--- src/rtl/cb_muldiv.sv ---
// cb_muldiv: iterative multiply/divide, one shift-add or restoring shift-subtract step per cycle.
// Define CB_MULDIV_HI_EN to add output hi (upper product half, or remainder).
module cb_muldiv #(
  parameter int WIDTH = 16,
  localparam int CNT_W = $clog2(WIDTH) + 1
) (
  input  logic             clk,
  input  logic             rst,
  input  logic             start,
  input  logic             op,
  input  logic             sgn,
  input  logic [WIDTH-1:0] a,
  input  logic [WIDTH-1:0] b,
  output logic             busy,
  output logic             done,
  output logic [WIDTH-1:0] result,
  output logic             dbz
`ifdef CB_MULDIV_HI_EN
  ,
  output logic [WIDTH-1:0] hi
`endif
);
  typedef enum logic [1:0] {S_IDLE, S_BUSY, S_FIX, S_DONE} state_t;
  state_t r_state, w_next;
  logic [CNT_W-1:0] r_cnt;
  logic [2*WIDTH-1:0] r_p;
  logic [WIDTH-1:0] r_d, r_res;
  logic r_op, r_neg, r_dbz;
  logic w_start, w_sa, w_sb, w_dbz;
  logic [WIDTH-1:0] w_ma, w_mb;
  logic [WIDTH:0] w_sum, w_trial;
  logic [2*WIDTH:0] w_sh;
  logic [2*WIDTH-1:0] w_mstep, w_dstep;
  assign w_start = (r_state == S_IDLE) && start;
  assign w_sa = sgn & a[WIDTH-1];
  assign w_sb = sgn & b[WIDTH-1];
  assign w_ma = w_sa ? -a : a;
  assign w_mb = w_sb ? -b : b;
  assign w_dbz = op & (b == '0);
  // r_p holds {partial product hi, multiplier} or {partial remainder, dividend/quotient}
  assign w_sum = {1'b0, r_p[2*WIDTH-1:WIDTH]} + (r_p[0] ? {1'b0, r_d} : '0);
  assign w_mstep = {w_sum, r_p[WIDTH-1:1]};
  assign w_sh = {r_p, 1'b0};
  assign w_trial = w_sh[2*WIDTH:WIDTH] - {1'b0, r_d};
  assign w_dstep = w_trial[WIDTH] ? w_sh[2*WIDTH-1:0] : {w_trial[WIDTH-1:0], w_sh[WIDTH-1:1], 1'b1};
  assign busy = (r_state == S_BUSY) || (r_state == S_FIX);
  assign done = r_state == S_DONE;
  assign result = r_res;
  assign dbz = r_dbz;
  always_ff @(posedge clk or posedge rst)
    if (rst) r_state <= S_IDLE;
    else r_state <= w_next;
  always_comb begin
    w_next = r_state;
    case (r_state)
      S_IDLE:  w_next = start ? (w_dbz ? S_DONE : S_BUSY) : S_IDLE;
      S_BUSY:  w_next = (r_cnt == CNT_W'(WIDTH - 1)) ? S_FIX : S_BUSY;
      S_FIX:   w_next = S_DONE;
      default: w_next = S_IDLE;
    endcase
  end
  always_ff @(posedge clk or posedge rst) begin
    if (rst) begin
      r_cnt <= '0;
      r_p <= '0;
      r_d <= '0;
      r_op <= 1'b0;
      r_neg <= 1'b0;
      r_res <= '0;
      r_dbz <= 1'b0;
    end else if (w_start) begin
      r_cnt <= '0;
      r_p <= {{WIDTH{1'b0}}, w_ma};
      r_d <= w_mb;
      r_op <= op;
      r_neg <= w_sa ^ w_sb;
      r_res <= {WIDTH{w_dbz}};
      r_dbz <= w_dbz;
    end else if (r_state == S_BUSY) begin
      r_p <= r_op ? w_dstep : w_mstep;
      r_cnt <= r_cnt + 1'b1;
    end else if (r_state == S_FIX) begin
      r_res <= r_neg ? -r_p[WIDTH-1:0] : r_p[WIDTH-1:0];
    end
  end
`ifdef CB_MULDIV_HI_EN
  logic [WIDTH-1:0] r_hi;
  logic r_neg_hi;
  assign hi = r_hi;
  // negating the full product carries into the upper half only when the low half is zero
  always_ff @(posedge clk or posedge rst) begin
    if (rst) begin
      r_hi <= '0;
      r_neg_hi <= 1'b0;
    end else if (w_start) begin
      r_hi <= w_dbz ? a : '0;
      r_neg_hi <= op ? w_sa : (w_sa ^ w_sb);
    end else if (r_state == S_FIX) begin
      r_hi <= r_neg_hi ? ~r_p[2*WIDTH-1:WIDTH] + WIDTH'(r_op | (r_p[WIDTH-1:0] == '0)) : r_p[2*WIDTH-1:WIDTH];
    end
  end
`endif
endmodule
--- config.mk ---
export PLATFORM = ihp-sg13g2
export DESIGN_NAME = cb_muldiv
export DESIGN_NICKNAME = d
export VERILOG_FILES = /design/src/rtl/cb_muldiv.sv
export SDC_FILE = /design/constraint.sdc
export NUM_CORES = 1
export LEC_CHECK = 0
export BUFFER_PORTS_ARGS = -buffer_cell sg13g2_buf_2
export CAP_MARGIN = 10
export CORE_AREA = 17 17 150 153
export CTS_CLUSTER_DIAMETER = 200
export DETAILED_ROUTE_END_ITERATION = 7
export DIE_AREA = 0 0 167 170
export PLACE_DENSITY = 0.9
export SYNTH_ARGS = -nofsm -noshare
export SYNTH_HDL_FRONTEND = slang
export SYNTH_SLANG_ARGS = --single-unit
export TNS_END_PERCENT = 50
--- constraint.sdc ---
create_clock -name clk -period 4.2 [get_ports clk]
set_input_delay 1.05 -clock clk [delete_from_list [all_inputs] [get_ports clk]]
set_output_delay 1.05 -clock clk [all_outputs]
set_load 0.05 [all_outputs]
==> flow_summary_export.csv, run 1 <==
group,metric,value,unit
cells_and_area,final_net_count,990,
outcome,status,"complete, but fails checks",
global_routing,grt_overflow_total,0,
timing,finalCritPeriodShare,77.4,%
run,drv_cap,0,
detailed_routing,maxUsedRoutingLayer,"Metal4",
setup_path,setup.worst_path.end_class,"register",
clocking,postCtsSetupRepairBufs,0,
placed_design,dp_slack,0.675,ns
global_routing,grt.total_usage,10.7,%
power,p_total,4440,uW
synth,synth_cell_types,39,
floorplanning,die_area,28400,um2
synth,syn_nets,923,
global_routing,grt_max_degree,17,
power,comb_power_share,51.7,%
global_routing,grt_pass1_wl,36200,um
worst_hold_path,min_path_type,"reg2reg",
detailed_routing,wire_per_inst,22.8,um
power,power.leakage,0.408,uW
synth,synth_area,11600,um2
synth,synth_xor_area_share,11.0,%
setup_path,cp.required,4.40,ns
timing,fin_ws,0.951,ns
synth,synth_mux_area_share,0.470,%
timing,rsz0062_at_grt,"false",
placed_design,gp_congestion,0.499,
power,p_per_area,367,nW/um2
setup_path,crit_arrival,3.45,ns
cells_and_area,final_common_cell,"nand2_1",
detailed_routing,first_pass_iters,4,
outcome,violations,"max-fanout violations",
clocking,clock_sinks,74,
synth,synth_top_area_cell,"dfrbpq_1",
power,internal-power,2610,uW
clocking,clock_path_buffers,2,
global_routing,grt_pass1_vias,6003,
timing,drv_slew,0,
power,p_seq_share,37.3,%
setup_path,cp-start-kind,"input pin",
timing,worst_pin_slew,0.725,ns
clocking,clk_latency,0.33,ns
setup_path,worst_r2r_path_depth,13,
detailed_routing,drc,0,
worst_hold_path,whs_path_depth,2,
timing,skew,0.00486,ns
synth,synth.avg_cell_area,13.1,um2
synth,yosys-top-cells-area,"dfrbpq_1 31%, o21ai_1 7.8%, xnor2_1 7.1%, nand2_1 6.8%, a21oi_1 6.1%",
timing,hold_violations,0,
clocking,h-tree-depth,4,
floorplanning,core-area,17500,um2
synth,yosysSeqAreaShare,31.3,%
cells_and_area,drive_above_1_share,9.20,%
synth,syn_inst,886,
floorplanning,dieHeight,170,um
timing,clock.fmax,0.308,GHz
detailed_routing,vias,6248,
detailed_routing,drt_iter0_drc,500,
cells_and_area,area_growth,4.37,%
placed_design,portBuffers,55,
setup_path,crit_fanout,7,
clocking,root_buffer,"buf_4",
floorplanning,io_pins,56,
clocking,ctsHoldBuffers,0,
power,power.share.clock,11.0,%
placed_design,dp_hpwl,17100,um
synth,synth_seq_cells,74,
power,switching_power,1830,uW
power,swShare,41.3,%
timing,period_needed,3.25,ns
detailed_routing,wl_metal2,11000,um
timing,tns,0,ns
power,ir_drop,4.39,mV
cells_and_area,diodes,0,
timing,finalSetupViolations,0,
synth,yosys.area_share.simple,28.6,%
synth,yosys_warnings,1,
clocking,cts.repair.resized,0,
clocking,path_clk_slew,0.03,ns
floorplanning,start_util,66.1,%
synth,synth_comb_area_leader,"simple AND/OR/NAND/NOR gates",
timing,max_slew_margin,71.1,%
floorplanning,nWellTaps,0,
clocking,cts_inserted_buffers,17,
floorplanning,rows,35,
floorplanning,die_w,167,um
detailed_routing,dr_wl_metal4,1240,um
synth,synth-compound-area-share,18.2,%
timing,drv_fanout,1,
detailed_routing,drt-total-wl,21800,um
setup_path,critPathKind,"in2reg",
detailed_routing,ant_nets,0,
detailed_routing,avgViaCountPerCell,6.53,
synth,synth_ff_type,"dfrbpq_1",
detailed_routing,wl_metal3,9510,um
clocking,cts_tree,"done",
global_routing,antenna_found_initial,0,
cells_and_area,final_cell_mix,"108 x nand2_1, 99 x o21ai_1, 80 x buf_1",
synth,yosysTopAreaCellShare,31.3,%
==> stage by stage <==
stage	hold slack, ns	area [um2]	instances	util, %
floorplan	0.263	11600	886	-
global placement	0.269	11700	934	66.6
detailed placement	0.277	11700	934	66.6
CTS	0.286	12100	957	69.0
global route	0.299	12100	957	69.0
finish	0.284	12100	957	69.0
==> cell type report <==
cell class | count | area (um2)
clock buffers | 17 | 392
multi-input cells | 688 | 6760
flip-flops and latches | 74 | 3630
repair buffers | 135 | 1080
fillers | 861 | 5430
inverters | 37 | 210
clock inverters | 6 | 32.7
==> sequential cells by signal (all words and copies together), names as in the netlist <==
name,flops
dbz,1
result,16
r_cnt,5
r_op,1
r_neg,1
r_d,16
r_p,32
r_state,2
==> Yosys cell counts (3+ instances only) <==
cell,count
and3_1,4
nand3_1,46
xnor2_1,57
buf_1,63
mux2_1,3
o21ai_1,99
nand3b_1,6
and2_1,21
nor3_1,29
and4_2,3
dfrbpq_1,74
a221oi_1,9
nand2b_1,17
nor2_1,78
or4_1,8
nor4_1,4
xor2_1,31
nand4_1,23
or2_1,7
or4_2,3
nor2b_1,15
a22oi_1,20
a21o_1,9
nand2_1,108
inv_1,34
buf_8,19
a21oi_1,78
==> power by group through the flow <==
stage / Combinational (uW) / Clock [uW] / Sequential (uW)
after floorplan: 2010 / 0 / 1610
after global placement: 2180 / 0 / 1650
after detailed placement: 2250 / 0 / 1660
after CTS: 2260 / 493 / 1650
after global routing: 2540 / 521 / 1690
final: 2290 / 488 / 1660
==> critical path, stage by stage <==
cell	delay [ns]
buf_2	0.07
nor3_1	0.19
nor2b_1	0.17
inv_1	0.06
nor4_1	0.18
nand2b_1	0.14
nor3_1	0.15
nand2b_1	0.15
nor3_1	0.15
nand2b_1	0.12
nor4_1	0.59
buf_1	0.27
a21oi_1	0.06
o21ai_1	0.10
==> cell families (layout without fill, tap and decap cells) <==
kind of cell           count (synthesis)  after routing
XOR/XNOR                              88             88
AND/OR/NAND/NOR                      379            379
AO/OA/AOI/OAI                        218            218
multiplexers                           3              3
buffers and inverters                124            195
flip-flops                            74             74
==> path summary, 6_finish.rpt <==
path	endpoint	slack, ns	start
max	result[4]	0.95	b[1]
min	r_d[7]	0.28	r_d[7]
max reg2reg	r_p[17]	1.53	r_d[0]
min reg2reg	r_d[7]	0.28	r_d[7]
max in group asynchronous	r_d[2]	2.38	rst
min in group asynchronous	result[3]	1.06	rst
==> metal layers <==
metal	vias up	GRT usage (%)
Metal1	3198	-
Metal2	2793	27.7
Metal3	257	16.3
Metal4	0	0.0656
Metal5	-	0
Note: power is estimated with default switching activity, not from simulation.
==> run 2, diff against run 1 <==
--- a/config.mk
+++ b/config.mk
@@ -7,11 +7,11 @@
 export LEC_CHECK = 0
 export BUFFER_PORTS_ARGS = -buffer_cell sg13g2_buf_2
 export CAP_MARGIN = 10
-export CORE_AREA = 17 17 150 153
+export CORE_AREA = 17 17 162 165
 export CTS_CLUSTER_DIAMETER = 200
 export DETAILED_ROUTE_END_ITERATION = 7
-export DIE_AREA = 0 0 167 170
-export PLACE_DENSITY = 0.9
+export DIE_AREA = 0 0 179 182
+export PLACE_DENSITY = 0.8
 export SYNTH_ARGS = -nofsm -noshare
 export SYNTH_HDL_FRONTEND = slang
 export SYNTH_SLANG_ARGS = --single-unit
==> constraint.sdc (replaced) <==
create_clock -name clk -period 2.9 [get_ports clk]
set_input_delay 0.725 -clock clk [delete_from_list [all_inputs] [get_ports clk]]
set_output_delay 0.725 -clock clk [all_outputs]
set_load 0.05 [all_outputs]
==> run 2 against run 1 <==
Compared with the run above: the run still ends with max-fanout violations unresolved; core utilization down 8.8 points; register-to-register slack lost 1.3 ns; sequential power grew 45%; non-clock buffer count up 3; critical path depth is the same; cell count is 0.31% higher; sequential share of layout area down 0.96 points; critical path type is now reg2reg.
==> flow_summary_export.csv, run 2 (synthesis results as in run 1) <==
group,metric,value,unit
setup_path,setup.worst_path.end_class,"register",
detailed_routing,ant_nets,0,
worst_hold_path,min_path_type,"reg2reg",
clocking,cts_tree,"done",
clocking,clock_sinks,74,
placed_design,portBuffers,55,
outcome,violations,"max-fanout violations",
timing,drv_fanout,1,
detailed_routing,drt_iter0_drc,363,
clocking,h-tree-depth,4,
timing,finalSetupViolations,0,
placed_design,dp_slack,0.0758,ns
floorplanning,core-area,20800,um2
cells_and_area,largest_reg_flops,32,
setup_path,critPathMostFrequentCell,"and4_2",
setup_path,crit_fanout,8,
clocking,clock_path_buffers,2,
clocking,clk_latency,0.29,ns
global_routing,grt_pass1_wl,36100,um
setup_path,reg2reg_to,"r_p[18]",
global_routing,grt.total_usage,9.21,%
timing,hold_violations,0,
clocking,path_clk_slew,0.03,ns
detailed_routing,drc,0,
timing,finalCritPeriodShare,91.2,%
cells_and_area,final_net_count,993,
cells_and_area,final_common_cell,"nand2_1",
setup_path,path_buf_inv,2,
setup_path,worst_r2r_path_depth,14,
placed_design,gp_congestion,0.518,
global_routing,grt_max_degree,17,
timing,worst_pin_slew,0.400,ns
worst_hold_path,worstHoldStart,"r_d[7]",
global_routing,antenna_found_initial,0,
cells_and_area,diodes,0,
floorplanning,dieHeight,182,um
worst_hold_path,whs_path_depth,2,
floorplanning,io_pins,56,
floorplanning,die_area,32600,um2
floorplanning,start_util,55.8,%
clocking,postCtsSetupRepairBufs,0,
worst_hold_path,min_to,"r_d[7]",
power,p_per_area,553,nW/um2
cells_and_area,top_register,"r_p",
setup_path,critPathSlowestCell,"o21ai_1",
cells_and_area,final_cell_mix,"108 x nand2_1, 99 x o21ai_1, 78 x nor2_1, 78 x a21oi_1, 78 x buf_1",
setup_path,cp-start-kind,"register",
detailed_routing,drt-total-wl,21900,um
floorplanning,nWellTaps,0,
setup_path,cp.required,3.05,ns
detailed_routing,wire_per_inst,22.8,um
setup_path,r2r_start,"r_d[0]",
power,power.leakage,0.585,uW
floorplanning,die_w,179,um
setup_path,worstPathCellList,"nor2b_2 -> a221oi_1 -> o21ai_1 -> a21o_1 -> a21o_2 -> nand3_1 -> and4_2 -> and4_2 -> nor4_2 -> xnor2_1 -> buf_2 -> buf_1 -> or4_1 -> nand4_1",
global_routing,grt_pass1_vias,6061,
power,ir_drop,7.54,mV
placed_design,dp_hpwl,17200,um
outcome,status,"complete, but fails checks",
clocking,ctsHoldBuffers,0,
setup_path,crit_arrival,2.80,ns
cells_and_area,area_growth,7.81,%
setup_path,cp-startpoint,"r_d[0]",
timing,clock.fmax,0.378,GHz
setup_path,max_stage_delay,0.23,ns
clocking,cts.repair.resized,0,
timing,max_slew_margin,84.1,%
global_routing,grt_overflow_total,0,
setup_path,critPathKind,"reg2reg",
cells_and_area,drive_above_1_share,9.69,%
timing,tns,0,ns
clocking,cts_inserted_buffers,17,
detailed_routing,vias,6182,
clocking,root_buffer,"buf_8",
timing,drv_slew,0,
timing,period_needed,2.64,ns
setup_path,r2r_slack,0.26,ns
floorplanning,rows,38,
timing,skew,0.00426,ns
detailed_routing,first_pass_iters,4,
setup_path,cp_top_family,"simple AND/OR/NAND/NOR gates",
run,drv_cap,0,
timing,fin_ws,0.255,ns
detailed_routing,avgViaCountPerCell,6.44,
timing,rsz0062_at_grt,"false",
-- run 2: cell types whose count changed in the layout (fill, tap and decap cells not counted) --
cell and delta:
buf_8 -15, buf_16 +16, buf_1 -2, buf_4 +1
buf_2 +3
-- run 2: through the flow --
step | total power [uW] | hold slack, ns | util [%] | area, um2 | instances
2_1_floorplan | 5250 | 0.263 | - | 11600 | 886
3_3_place_gp | 5610 | 0.272 | 56.4 | 11700 | 937
3_5_place_dp | 5680 | 0.276 | 56.4 | 11700 | 937
4_1_cts | 6880 | 0.284 | 60.2 | 12500 | 960
5_1_grt | 7370 | 0.293 | 60.2 | 12500 | 960
6_report | 6910 | 0.282 | 60.2 | 12500 | 960
-- run 2: power by group --
| group | switching (uW) | internal, uW | total [uW] |
|---|---|---|---|
| Combinational | 2030 | 1320 | 3340 |
| Clock | 338 | 830 | 1170 |
| Sequential | 351 | 2050 | 2400 |
| Total | 2720 | 4190 | 6910 |
-- run 2: layout make-up --
class                           count  area, um2
Sequential cell                    74       3630
Timing Repair Buffer              138       1120
Fill cell                        1140       8260
Inverter                           37        210
Clock buffer                       17        749
Multi-Input combinational cell    688       6760
Clock inverter                      6       32.7
-- run 2: metal layers --
layer / wire length [um] / track usage [%]
Metal5: 23 / 0
Metal2: 11400 / 22.5
Metal4: 782 / 0.148
Metal3: 9680 / 14.9
-- run 2: worst max path at each step --
stage / to / depth (start not counted) / slack, ns
floorplan: result[1] / 14 / 0.50
global placement: result[11] / 15 / 0.18
detailed placement: result[7] / 15 / 0.08
CTS: r_p[18] / 14 / 0.29
global route: r_p[18] / 14 / 0.03
finish: r_p[18] / 14 / 0.26
-- run 2: worst register-to-register path, delay by kind of cell (launching register included) --
| family | cells | stage delay [ns] |
|---|---|---|
| buf+inv | 2 | 0.33 |
| simple gates | 7 | 0.97 |
| compound gates | 4 | 0.77 |
| flops | 1 | 0.22 |
| xor+xnor | 1 | 0.21 |
